==> config.mk <==
export PLATFORM = asap7
export DESIGN_NAME = key_debounce
export DESIGN_NICKNAME = d
export VERILOG_FILES = /design/src/rtl/key_debounce.sv
export SDC_FILE = /design/constraint.sdc
export NUM_CORES = 1
export LEC_CHECK = 0
export ABC_AREA = 1
export BUFFER_PORTS_ARGS = -buffer_cell BUFx2_ASAP7_75t_R
export CAP_MARGIN = 20
export CORE_MARGIN = 1.5
export CORE_UTILIZATION = 57
export CORNER = TC
export DETAILED_ROUTE_END_ITERATION = 8
export GPL_TIMING_DRIVEN = 0
export PLACE_DENSITY = 0.79
export SLEW_MARGIN = 20
export SYNTH_ARGS = -nofsm -noshare
export SYNTH_HDL_FRONTEND = slang
export SYNTH_SLANG_ARGS = --single-unit
==> constraint.sdc <==
# times in ps, capacitances in fF
create_clock -name clk -period 262 [get_ports clk]
set_input_delay 78.6 -clock clk [delete_from_list [all_inputs] [get_ports clk]]
set_output_delay 78.6 -clock clk [all_outputs]
set_load 1 [all_outputs]
==> src/rtl/key_debounce.sv <==
// Push-button conditioning: per-channel 2-flop synchroniser, stability-count
// debounce filter, press/release pulses and an optional auto-repeat generator.

module key_debounce_ch #(
  parameter int DEBOUNCE_CYCLES = 500000,
  parameter bit ACTIVE_LOW      = 1'b1,
  parameter bit REPEAT_EN       = 1'b1,
  parameter int REPEAT_DELAY    = 25000000,
  parameter int REPEAT_PERIOD   = 5000000
) (
  input  logic clk,
  input  logic rst_n,
  input  logic key_i,
  output logic held_o,
  output logic held_d_o,
  output logic press_o,
  output logic rls_o,
  output logic rpt_o
);
  localparam int CW   = $clog2(DEBOUNCE_CYCLES + 1);
  localparam int HMAX = (REPEAT_DELAY > REPEAT_PERIOD) ? REPEAT_DELAY : REPEAT_PERIOD;
  localparam int HW   = $clog2(HMAX + 1);
  localparam logic [CW-1:0] CNT_LAST = CW'(DEBOUNCE_CYCLES - 1);
  localparam logic [HW-1:0] DLY_LAST = HW'(REPEAT_DELAY - 1);
  localparam logic [HW-1:0] PER_LAST = HW'(REPEAT_PERIOD - 1);
  localparam logic          REL_LVL  = ACTIVE_LOW;

  localparam logic [1:0] ST_IDLE  = 2'd0;
  localparam logic [1:0] ST_DELAY = 2'd1;
  localparam logic [1:0] ST_RPT   = 2'd2;

  logic          s1_q, s2_q, p;
  logic [CW-1:0] cnt_q, cnt_d;
  logic          held_q, held_d, press_q, press_d, rls_q, rls_d, rpt_q, rpt_d;
  logic [1:0]    st_q, st_d;
  logic [HW-1:0] hcnt_q, hcnt_d;

  assign p = ACTIVE_LOW ? ~s2_q : s2_q;

  always_comb begin
    cnt_d   = cnt_q;
    held_d  = held_q;
    press_d = 1'b0;
    rls_d   = 1'b0;
    // Any sample agreeing with the accepted level restarts the stability count.
    if (p == held_q) begin
      cnt_d = '0;
    end else if (cnt_q == CNT_LAST) begin
      held_d  = p;
      cnt_d   = '0;
      press_d = p;
      rls_d   = ~p;
    end else begin
      cnt_d = cnt_q + CW'(1);
    end
  end

  always_comb begin
    st_d   = st_q;
    hcnt_d = hcnt_q;
    rpt_d  = 1'b0;
    // Release wins over any pending repeat tick in the same cycle.
    if (rls_d) begin
      st_d   = ST_IDLE;
      hcnt_d = '0;
    end else if (press_d && REPEAT_EN) begin
      st_d   = ST_DELAY;
      hcnt_d = '0;
    end else begin
      case (st_q)
        ST_DELAY: begin
          if (hcnt_q == DLY_LAST) begin
            rpt_d  = 1'b1;
            st_d   = ST_RPT;
            hcnt_d = '0;
          end else begin
            hcnt_d = hcnt_q + HW'(1);
          end
        end
        ST_RPT: begin
          if (hcnt_q == PER_LAST) begin
            rpt_d  = 1'b1;
            hcnt_d = '0;
          end else begin
            hcnt_d = hcnt_q + HW'(1);
          end
        end
        default: begin
          st_d   = ST_IDLE;
          hcnt_d = '0;
        end
      endcase
    end
  end

  always_ff @(posedge clk or negedge rst_n) begin
    if (!rst_n) begin
      s1_q    <= REL_LVL;
      s2_q    <= REL_LVL;
      cnt_q   <= '0;
      held_q  <= 1'b0;
      press_q <= 1'b0;
      rls_q   <= 1'b0;
      rpt_q   <= 1'b0;
      st_q    <= ST_IDLE;
      hcnt_q  <= '0;
    end else begin
      s1_q    <= key_i;
      s2_q    <= s1_q;
      cnt_q   <= cnt_d;
      held_q  <= held_d;
      press_q <= press_d;
      rls_q   <= rls_d;
      rpt_q   <= rpt_d;
      st_q    <= st_d;
      hcnt_q  <= hcnt_d;
    end
  end

  assign held_o   = held_q;
  assign held_d_o = held_d;
  assign press_o  = press_q;
  assign rls_o    = rls_q;
  assign rpt_o    = rpt_q;
endmodule

module key_debounce #(
  parameter int N_KEYS          = 3,
  parameter int DEBOUNCE_CYCLES = 500000,
  parameter bit ACTIVE_LOW      = 1'b1,
  parameter bit REPEAT_EN       = 1'b1,
  parameter int REPEAT_DELAY    = 25000000,
  parameter int REPEAT_PERIOD   = 5000000
) (
  input  logic              clk,
  input  logic              rst_n,
  input  logic [N_KEYS-1:0] key_raw,
  output logic [N_KEYS-1:0] held,
  output logic [N_KEYS-1:0] press,
  output logic [N_KEYS-1:0] rls,
  output logic [N_KEYS-1:0] rpt,
  output logic              any_held
);
  logic [N_KEYS-1:0] held_d;
  logic              any_held_q;

  for (genvar g = 0; g < N_KEYS; g++) begin : g_ch
    key_debounce_ch #(
      .DEBOUNCE_CYCLES(DEBOUNCE_CYCLES),
      .ACTIVE_LOW     (ACTIVE_LOW),
      .REPEAT_EN      (REPEAT_EN),
      .REPEAT_DELAY   (REPEAT_DELAY),
      .REPEAT_PERIOD  (REPEAT_PERIOD)
    ) u_ch (
      .clk     (clk),
      .rst_n   (rst_n),
      .key_i   (key_raw[g]),
      .held_o  (held[g]),
      .held_d_o(held_d[g]),
      .press_o (press[g]),
      .rls_o   (rls[g]),
      .rpt_o   (rpt[g])
    );
  end

  // Built from next-state held so it changes on the same edge as held.
  always_ff @(posedge clk or negedge rst_n) begin
    if (!rst_n) any_held_q <= 1'b0;
    else        any_held_q <= |held_d;
  end

  assign any_held = any_held_q;
endmodule

### Word-level counts from Yosys, hierarchy flattened

Cells that the tools add are included.

| storage, ports and cells | value |
|---|---|
| register bits | 157 |
| latch bits | 0 |
| bits in writable memories | 0 |
| memory bits (read-only) | 0 |
| output and inout port bits | 13 |
| logic and storage cells | 131 |
| memories | 0 |

| cells by class | value |
|---|---|
| add/subtract/negate cells | 6 |
| multipliers | 0 |
| div/mod/pow operators | 0 |
| magnitude comparators | 0 |
| equality and inequality tests | 24 |
| shift operators | 0 |
| multiplexer cells | 66 |
| bitwise gates (word level) | 3 |
| reductions and logical operators | 4 |

Operator list:

| kind | count |
|---|---|
| 25-bit two-way mux | 12 |
| 25-bit case mux with 2 select lines | 3 |
| 19-bit two-way mux | 6 |
| 25-bit by 1-bit adder with 25-bit output, second input constant | 3 |
| 25-bit by 23-bit == test with 1-bit output, second input constant | 3 |
| 25-bit == test, second input constant | 3 |
| 19-bit by 1-bit adder with 19-bit output, second input constant | 3 |
| 19-bit == test, second input constant | 3 |
| 1-bit two-way mux | 30 |
| 2-bit two-way mux | 9 |
| 4-bit by 1-bit inequality test with 1-bit output, second input constant | 3 |
| 2-bit case mux with 2 select lines | 3 |
| 3-bit by 1-bit inequality test with 1-bit output, second input constant | 3 |
| 2-bit by 1-bit == test with 1-bit output, second input constant | 3 |
| 2-bit == test, second input constant | 3 |
| 1-bit case mux with 2 select lines | 3 |
| 2-bit AND reduction | 3 |
| 1-bit == test | 3 |
| 1-bit inverter | 3 |
| 3-bit OR reduction | 1 |

### Depth between registers and ports, before layout

Gate-level depths: netlist of the first run.

| logic depth | value |
|---|---|
| depth after elaboration | 5 |
| gate-level depth with buffers | 10 |

### Modules after synthesis

Synthesis of the first run repeated with hierarchy kept, for this count alone.

| unflattened totals | value |
|---|---|
| cell total of the unflattened synthesis | 999 |
| area, all modules | 144.225 µm² |

By module, submodules not included:

| module | times used | cells each | area each (µm²) | sequential area each (µm²) |
|---|---|---|---|---|
| key_debounce_ch | 3 | 331 | 47.808 | 19.712 |
| key_debounce | 1 | 6 | 0.802 | 0.379 |

### Least setup slack after synthesis of the first run

OpenSTA, ideal clock, no wires.

| path | value |
|---|---|
| kind | register -> register |
| start point | reg g_ch[2].u_ch.cnt_q[11] |
| end point | reg g_ch[2].u_ch.hcnt_q[10] |
| data arrival time | 277.2 ps |
| required time | 241.9 ps |
| path slack | -35.3 ps |
| stages on the path, launching flop included | 10 |
| period minus slack after synthesis | 297.3 ps |
| path through | DFFASRHQNx1 -> AND2x2 -> NAND3x1 -> NOR2x1 -> NAND2x2 -> NOR2x2 -> NAND2x2 -> OAI21x1 -> BUFx12f -> NOR2x2 |

| on the way | value |
|---|---|
| cells in the longest elaborated chain, start to end | 5 |
| elaborated cells between the ends (all ways) | 7 |

RTL lines:

| what | line | source |
|---|---|---|
| start: declaration | 33 | `logic [CW-1:0] cnt_q, cnt_d;` |
| start signal: assignment | 110 | `cnt_q <= cnt_d;` |
| 19-bit == test * | 48 | `end else if (cnt_q == CNT_LAST) begin` |
| 1-bit two-way mux | 48 |  |
| 1-bit two-way mux | 46 | `if (p == held_q) begin` |
| 25-bit two-way mux | 66 | `end else if (press_d && REPEAT_EN) begin` |
| 25-bit two-way mux * | 63 | `if (rls_d) begin` |
| via g_ch[2].u_ch.hcnt_d[10] | 36 | `logic [HW-1:0] hcnt_q, hcnt_d;` |
| end signal: assignment | 116 | `hcnt_q <= hcnt_d;` |
| end: declaration | 36 |  |

Mark *: on every way through the listed nets, which the timed path passes. The rest lies on a longest branch.
A chain may end at the register's enable or synchronous reset.

### Worst setup path in the final report of the first run

| path | value |
|---|---|
| start point | reg g_ch[1].u_ch.cnt_q[4] |
| end point | reg g_ch[1].u_ch.hcnt_q[12] |

| on the way | value |
|---|---|
| cells in the longest elaborated chain, start to end | 5 |
| elaborated cells between the ends (all ways) | 7 |

RTL lines:

| what | line |
|---|---|
| start: declaration | 33 |
| start signal: assignment | 110 |
| 19-bit == test * | 48 |
| 1-bit two-way mux | 48 |
| 1-bit two-way mux | 46 |
| 25-bit two-way mux | 66 |
| 25-bit two-way mux * | 63 |
| via g_ch[1].u_ch.hcnt_d[12] | 36 |
| end signal: assignment | 116 |
| end: declaration | 36 |

Marked as above.

==> metrics, run 1 <==
status complete, but fails checks; failing checks setup timing; global placement routability congestion 0.543; CTS Sinks 157; number of detailed-route iterations in the first pass 4; largest family of logic cells by synthesized area simple AND/OR/NAND/NOR gates; reg2reg path depth 10; asr flop ratio synth 100%; Max IR drop VDD 0.00367 V; fmax 3.39 GHz; total track usage 8.15%; r2r setup slk -33 ps; flops & latches, synth 157; pwr/cell area 6190 nW/um2; post-route ant nets 0; Critical Path End Type flop; DR vias/cell 6.26; initial detailed-routing violation count 174; CTS clk-pin slew, worst paths 18 ps; syn avg cell area 0.144 um2; FP Rows 57; Vias 9049; dpl ws -64.9 ps; DRC 0; WL M3 1280 um; vias in the first global route 8533; area occupied by registers 59.5 um2; placed instance area 152 um2; TritonCTS clock tree done; RSZ-0062 raised after global routing yes; CP arrival 360 ps; Clock Latency Late Sink 85 ps; Die ar. 347 um2; most frequent cell after synthesis DFFASRHQNx1; area leader, netlist DFFASRHQNx1; Routed wire per std cell 1.63 um; Area Growth Syn to Fin 26.3%; synthesized instance count 967; Setup violations, final 92; CP Launch Point g_ch[1].u_ch.cnt_q[4]$_DFF_PN0_; Die Y 18.6 um; Synth area leaders DFFASRHQNx1, NOR2x1, NAND2x1; dpl hpwl 1470 um; Die Width 18.6 um; Yosys cell types 33; crit start category flop; largest net degree at the start of global routing 72; Most used DFF post-synth DFFASRHQNx1; global route total overflow 0; first-pass GRT wire length 3820 um; Synth Cell Area 139 um2; DRT Wirelength 2360 um; Final Cycle Share 113%; Clock Path Buffers 2; Tot Pwr 1090 uW; Total Nets Final 1323; PortBufs 17; final slew viol count 0; worst r2r src g_ch[1].u_ch.cnt_q[4]$_DFF_PN0_; Seq/Total Area, Yosys 42.7%; Worst Path Max Fanout 6; Worst R2R End g_ch[1].u_ch.hcnt_q[12]$_DFF_PN0_; wl on M2 872 um; HP Class input port to asynchronous set/reset pin; TNS Setup -1537 ps; clock root cell BUFx4; M4 routed WL 161 um; share of cells above drive strength 1 35.3%; # fillers 1063; max_slew headroom 66.1%; Yosys top cell area share 42.7%; Yosys Warn Count 1; Compound-Gate Fraction of Synth Area 6.00%; synthesized-area fraction occupied by adder cells 0%; top post-synthesis cells by count DFFASRHQNx1, NOR2x1, INVx1, NAND2x1, AND3x1; Top Metal Used M5; CP endpoint g_ch[1].u_ch.hcnt_q[12]$_DFF_PN0_; initial cell density of the core 58.0%; H-tree depth 4; Design Area, Final 176 um2; core area 240 um2; min Tclk post-route 295 ps; endpoints failing hold 0; kind of critical path flop to flop; xor-xnor portion of the synthesized cell area 7.37%; Worst-Margin Slew 109 ps; max-cap viol count 0; Static Leakage 0.149 uW; Multi-input gate area 73.9 um2; CP Data Required Time 327 ps; Ports 18; Ant. Diodes 0; Inserted Clock Buffers 17; Clock Skews 6.07 ps; post-synthesis simple-gate area fraction 37.3%; Final WS setup -33.0 ps
layout make-up:
type / instances / share of cell area [%]
Tie cell: 157 / 3.90
Multi-Input combinational cell: 638 / 42.0
Clock buffer: 21 / 2.27
Buffer: 10 / 1.04
Sequential cell: 157 / 33.8
Tap cell: 114 / 1.89
Clock inverter: 11 / 0.688
Timing Repair Buffer: 187 / 10.4
Inverter: 150 / 3.97
layout by cell type, fill, tap and decap left out, drive strengths merged, types with 20 or more instances in the layout:
master     instances
BUF              218
NOR2             191
INV              160
DFFASRHQN        157
TIEHI            157
NAND2             98
AND3              61
XOR2              46
NAND3             44
AND2              35
AOI21             31
OR3               21
NOR3              21
AO21              20
stage by stage:
stage | std cells | utilization, % | hold WS, ps
global placement | 1254 | 63.0 | 47.0
floorplan | 1123 | - | 46.6
finish | 1445 | 73.2 | 4.16
CTS | 1396 | 70.6 | 6.54
global route | 1445 | 73.2 | 1.79
detailed placement | 1256 | 63.4 | 47.4
routing by layer:
metal  vias up  global-route usage [%]
M1        3535                       -
M2        5060                    18.5
M3         415                    17.9
M4          39                    1.64
M5           0                    1.47
M6           0                       0
M7           -                       0
where the power goes:
group,switching (uW),total [uW],leakage (uW),internal [uW]
logic,46.5,64.6,0.119,17.9
clock network,290,623,0.00707,333
registers,4.22,402,0.0224,397
state kept, by name (all words and copies together), names as in the netlist:
register           flops
g_ch.u_ch.s2_q         3
any_held               1
g_ch.u_ch.held_o       3
g_ch.u_ch.hcnt_q      75
g_ch.u_ch.rpt_o        3
g_ch.u_ch.st_q         6
g_ch.u_ch.cnt_q       57
g_ch.u_ch.s1_q         3
g_ch.u_ch.rls_o        3
g_ch.u_ch.press_o      3
cells by family (layout without fill, tap and decap cells):
group,after synthesis,in the layout
other cells,1,157
simple gates,496,496
buf+inv,171,379
flops,157,157
compound gates,78,78
xor+xnor,64,64
critical path, cell delays in order, from the launching register on:
cell	delay [ps]
DFFASRHQNx1	74
INVx2	15
NAND2x1	15
NOR2x1	16
NAND2x1	16
NOR2x1	16
AND2x4	23
AOI21x1	13
OAI21x1	31
BUFx12	41
NOR2x2	10
how the worst min path moves through the flow:
stage | startpoint | endpoint | slack [ps]
after CTS | rst_n | g_ch[0].u_ch.cnt_q[17]$_DFF_PN0_ | 7
after detailed placement | g_ch[2].u_ch.s1_q$_DFF_PN1_ | g_ch[2].u_ch.s2_q$_DFF_PN1_ | 47
after global placement | g_ch[0].u_ch.s1_q$_DFF_PN1_ | g_ch[0].u_ch.s2_q$_DFF_PN1_ | 47
final | rst_n | g_ch[0].u_ch.cnt_q[17]$_DFF_PN0_ | 4
after global routing | rst_n | g_ch[0].u_ch.cnt_q[15]$_DFF_PN0_ | 2
after floorplan | g_ch[0].u_ch.s1_q$_DFF_PN1_ | g_ch[0].u_ch.s2_q$_DFF_PN1_ | 47
what timing repair did:
action                                  4_1_cts  5_1_grt
gates resized for setup                      70       38
hold buffers                                  4        0
endpoints found under the setup margin      120      116
hold endpoints to repair                     36        0
gates cloned                                  6        0
pin swaps                                    73       48
setup buffers                               109       50
(Power assumes the default switching activity.)
==> run 2: changes to the inputs <==
- RECOVER_POWER: default -> 100
==> run 2 against run 1 <==
Effect of this change:
- the flow still finishes with violations (setup timing)
- register-to-register slack barely moved
- utilization fell by 0.18 points
- global-route usage did not move
- sequential share of layout area rose by 0.084 points
- fmax barely moved
- highest routed layer unchanged
- largest power group unchanged
==> metrics, run 2 (synthesized netlist as in run 1, its figures left out) <==
crit start category flop; DRC 0; # fillers 1068; total track usage 8.15%; Design Area, Final 175 um2; RSZ-0062 raised after global routing yes; Clock Path Buffers 2; Layout Cells excl Fill 1445; min Tclk post-route 295 ps; Top Family by Delay on Critical Path simple AND/OR/NAND/NOR gates; Worst Path Max Fanout 6; Largest register FFs 75; DRT Wirelength 2370 um; Max IR drop VDD 0.00368 V; placed cell count 1256; CTS clk-pin slew, worst paths 18 ps; fmax 3.39 GHz; Routed wire per std cell 1.64 um; most frequent cells in the layout DFFASRHQNx1, TIEHIx1, BUFx3; Ant. Diodes 0; cells along the critical path INVx2 > NAND2x1 > NOR2x1 > NAND2x1 > NOR2x1 > AND2x4 > AOI21x1 > OAI21x1 > BUFx12 > NOR2x2; initial detailed-routing violation count 191; status complete, but fails checks; Die ar. 347 um2; Area Growth Syn to Fin 26.0%; Total Nets Final 1323; HP Class input port to flop; CP Data Required Time 325 ps; CTS Sinks 157; CP max stage delay 74 ps; dpl ws -64.9 ps; Final Util 73.1%; pwr/cell area 6200 nW/um2; Static Leakage 0.148 uW; Final Cycle Share 113%; Die Width 18.6 um; max_slew headroom 42.5%; Worst-Margin Slew 184 ps; post-route ant nets 0; dpl hpwl 1470 um; vias in the first global route 8533; largest net degree at the start of global routing 72; worst path bufs/invs 2; endpoints failing hold 0; max-cap viol count 0; Setup violations, final 92; kind of critical path flop to flop; H-tree depth 4; number of detailed-route iterations in the first pass 6; Clock Skews 6.04 ps; Tot Pwr 1090 uW; most flop-heavy register g_ch.u_ch.hcnt_q; clock root cell BUFx4; CP arrival 358 ps; placed instance area 152 um2; final slew viol count 0; DR vias/cell 6.31; failing checks setup timing; Clock Latency Late Sink 85 ps; CP max stage cell DFFASRHQNx1; Die Y 18.6 um; Final WS setup -32.8 ps; biggest regs g_ch.u_ch.hcnt_q (75), g_ch.u_ch.cnt_q (57), g_ch.u_ch.st_q (6); global route total overflow 0; core area 240 um2; FP Rows 57; Ports 18; Critical Path End Type flop; Vias 9116; first-pass GRT wire length 3820 um; global placement routability congestion 0.543; TritonCTS clock tree done; Inserted Clock Buffers 17; share of cells above drive strength 1 35.3%; PortBufs 17; initial cell density of the core 58.0%
-- run 2: repair_timing --
action / 4_1_cts / 5_1_grt
setup buffers: 109 / 50
cloned: 6 / 0
gates resized for setup: 70 / 38
setup endpoints to repair: 120 / 116
hold buffers: 4 / 0
endpoints found under the hold margin: 36 / 0
pin swaps: 73 / 48
-- run 2: area by class of cell --
type / instances / area, um2 / share of cell area [%]
flip-flops and latches: 157 / 59.5 / 33.9
repair buffers: 187 / 17.8 / 10.2
inverters: 150 / 6.98 / 3.98
tie cells: 157 / 6.87 / 3.91
clock inverters: 11 / 1.21 / 0.690
plain buffers: 10 / 1.82 / 1.04
well taps: 114 / 3.32 / 1.89
multi-input cells: 638 / 73.9 / 42.1
clock buffers: 21 / 3.99 / 2.28
-- run 2: where the power goes --
group | total [uW] | leakage [uW] | internal [uW] | switching (uW)
Sequential | 402 | 0.0224 | 397 | 4.20
Clock | 623 | 0.00707 | 333 | 291
Combinational | 62.6 | 0.118 | 15.9 | 46.6
-- run 2: routing by layer --
| layer | track usage, % | wire [um] | up-vias | share of wire (%) |
|---|---|---|---|---|
| M1 | - | - | 3535 | - |
| M3 | 17.9 | 1290 | 430 | 55 |
| M2 | 18.5 | 871 | 5112 | 37 |
| M5 | 1.47 | 43 | 0 | 1.8 |
| M4 | 1.64 | 160 | 39 | 6.8 |
| M7 | 0 | 0 | - | 0 |
| M6 | 0 | 0 | 0 | 0 |
-- run 2: path summary, 6_finish.rpt --
check                                                start                               end  cells after the start  slack (ps)
setup / recovery           g_ch[1].u_ch.cnt_q[4]$_DFF_PN0_  g_ch[1].u_ch.hcnt_q[3]$_DFF_PN0_                     10         -33
hold / removal                                  key_raw[1]       g_ch[1].u_ch.s1_q$_DFF_PN1_                      2          11
setup reg to reg           g_ch[1].u_ch.cnt_q[4]$_DFF_PN0_  g_ch[1].u_ch.hcnt_q[3]$_DFF_PN0_                     10         -33
hold reg to reg                g_ch[2].u_ch.s1_q$_DFF_PN1_       g_ch[2].u_ch.s2_q$_DFF_PN1_                      1          41
max in group asynchronous                            rst_n       g_ch[2].u_ch.s1_q$_DFF_PN1_                      4         -19
min in group asynchronous                            rst_n  g_ch[0].u_ch.cnt_q[17]$_DFF_PN0_                      2          32
-- run 2: stage by stage --
step / hold WS [ps] / setup TNS (ps)
3_3_place_gp: 47.0 / -19495
5_1_grt: 5.29 / -2573
4_1_cts: 6.54 / -1491
3_5_place_dp: 47.4 / -4042
2_1_floorplan: 46.6 / -1760
6_report: 10.7 / -1518
-- run 2: worst register-to-register path: cells and delay by family, from the launching register on --
kind                   cells  stage delay [ps]
DFF                        1               74
buffers and inverters      2               58
and+or+nand+nor            6               98
AOI/OAI and AO/OA          2               44
==> run 3: changes to the inputs <==
- CORE_UTILIZATION: 57 -> 55
- PLACE_DENSITY: 0.79 -> 0.76
==> run 3 against run 2 <==
Effect of this change:
- critical path type unchanged
- via count decreased by 1.3%
- clock power increased by 3%
- non-clock buffer count increased by 4
- critical path depth decreased by 3
- clock skew increased by 2.7 ps
- register-to-register slack improved by 7 ps
- sequential share of layout area increased by 0.059 points
- cell area decreased by 0.17%
- the flow still finishes with violations (setup timing)
- global-route usage decreased by 0.43 points
- sequential cell count unchanged
- total power increased by 1.5%
==> metrics, run 3 (synthesized netlist as in run 1, its figures left out) <==
status complete, but fails checks; failing checks setup timing; HP Class input port to flop; Comb power frac 5.7%; share of cells above drive strength 1 35.2%; global route total overflow 0; Layout Cells excl Fill 1450; first-pass GRT wire length 3800 um; vias in the first global route 8436; Inserted Clock Buffers 17; WHS 9.53 ps; clock root cell BUFx4; total track usage 7.72%; Vias 9002; CTS clk-pin slew, worst paths 16 ps; dpl hpwl 1510 um; FP Rows 58; H-tree depth 4; Area Growth Syn to Fin 25.8%; most frequent cells in the layout BUFx3, DFFASRHQNx1, TIEHIx1; number of detailed-route iterations in the first pass 4; biggest regs g_ch.u_ch.hcnt_q (75), g_ch.u_ch.cnt_q (57), g_ch.u_ch.st_q (6); most flop-heavy register g_ch.u_ch.hcnt_q; core area 249 um2; kind of critical path flop to flop; Net Sw Power 327 uW; Critical Path End Type flop; internal power 777 uW; Setup violations, final 92; Clock power frac 57.9%; Ports 18; fmax 3.48 GHz; dpl ws -68.1 ps; Static Leakage 0.148 uW; Top Family by Delay on Critical Path simple AND/OR/NAND/NOR gates; Final Cycle Share 110%; min Tclk post-route 287 ps; CP max stage delay 72 ps; crit start category flop; CP arrival 363 ps; TritonCTS clock tree done; worst path bufs/invs 2; Die Y 18.9 um; endpoints failing hold 0; Worst Path Max Fanout 10; Routed wire per std cell 1.58 um; # fillers 1189; Ant. Diodes 0; cells along the critical path BUFx3 > OR4x1 > NOR2x1 > AOI21x1 > OAI21x1 > BUFx12f > NOR2x2; placed cell count 1258; max_slew headroom 29.9%; max-cap viol count 0; Clock Latency Late Sink 88 ps; DR vias/cell 6.21; pwr/cell area 6300 nW/um2; CP Data Required Time 337 ps; Worst-Margin Slew 224 ps; Die ar. 358 um2; RSZ-0062 raised after global routing yes; Final WS setup -25.4 ps; PortBufs 17; CP max stage cell DFFASRHQNx1; DRC 0; commonest non-fill, non-tap cell in the layout BUFx3; final slew viol count 0; global placement routability congestion 0.533; initial cell density of the core 56.0%; largest net degree at the start of global routing 65; DRT Wirelength 2290 um; Total Nets Final 1327; Max IR drop VDD 0.00444 V; CTS Sinks 157; post-route ant nets 0; Clock Skews 8.74 ps; Reg power frac 36.4%; Switching Share 29.6%; initial detailed-routing violation count 160; Clock Path Buffers 2; Largest register FFs 75; Die Width 18.9 um
-- run 3: stage by stage --
step / utilization, % / total power (uW) / TNS [ps] / cell area [um2]
after floorplan: - / 445 / -1760 / 147
after global placement: 60.9 / 462 / -20311 / 151
after detailed placement: 61.2 / 467 / -3983 / 152
after CTS: 68.1 / 1110 / -1031 / 169
after global routing: 70.5 / 1140 / -2323 / 175
final: 70.5 / 1100 / -1453 / 175
-- run 3: routing by layer --
layer	vias up	wire length [um]	GRT usage, %
M4	32	115	1.60
M1	3544	-	-
M5	0	24	1.37
M6	0	0	0
M3	299	1310	17.5
M7	-	0	0
M2	5127	838	16.9
-- run 3: worst paths after layout --
check | from | end | slack, ps | depth (start not counted)
setup / recovery | g_ch[2].u_ch.hcnt_q[0]$_DFF_PN0_ | g_ch[2].u_ch.hcnt_q[7]$_DFF_PN0_ | -25 | 7
hold / removal | key_raw[0] | g_ch[0].u_ch.s1_q$_DFF_PN1_ | 10 | 2
setup reg to reg | g_ch[2].u_ch.hcnt_q[0]$_DFF_PN0_ | g_ch[2].u_ch.hcnt_q[7]$_DFF_PN0_ | -25 | 7
hold reg to reg | g_ch[2].u_ch.s1_q$_DFF_PN1_ | g_ch[2].u_ch.s2_q$_DFF_PN1_ | 47 | 1
max in group asynchronous | rst_n | g_ch[0].u_ch.s2_q$_DFF_PN1_ | -11 | 4
min in group asynchronous | rst_n | g_ch[0].u_ch.hcnt_q[15]$_DFF_PN0_ | 49 | 2
-- run 3: area by class of cell --
class | instances | area (um2) | share of cell area [%]
well taps | 116 | 3.38 | 1.93
plain buffers | 9 | 1.53 | 0.874
repair buffers | 192 | 18.2 | 10.4
tie cells | 157 | 6.87 | 3.92
clock inverters | 7 | 0.612 | 0.350
inverters | 150 | 7.06 | 4.03
flip-flops and latches | 157 | 59.5 | 34.0
multi-input cells | 638 | 73.5 | 41.9
clock buffers | 24 | 4.51 | 2.57
-- run 3: what timing repair did --
item / in CTS / in global routing
hold endpoints to repair: 23 / 0
resized for setup: 58 / 39
pin swaps: 70 / 37
cloned: 3 / 1
setup buffers: 114 / 52
hold buffers: 4 / 0
setup endpoints to repair: 120 / 103
-- run 3: power groups by stage --
stage | logic [uW] | registers [uW] | clock network [uW]
after floorplan | 32.7 | 412 | 0
after global placement | 49.0 | 413 | 0
after detailed placement | 54.2 | 412 | 0
after CTS | 61.0 | 402 | 644
after global routing | 67.3 | 401 | 671
final | 62.9 | 401 | 640
-- run 3: worst register-to-register path, stage delays in order, from the launching register on --
cell,delay (ps)
DFFASRHQNx1,72
BUFx3,29
OR4x1,47
NOR2x1,20
AOI21x1,16
OAI21x1,38
BUFx12f,36
NOR2x2,17
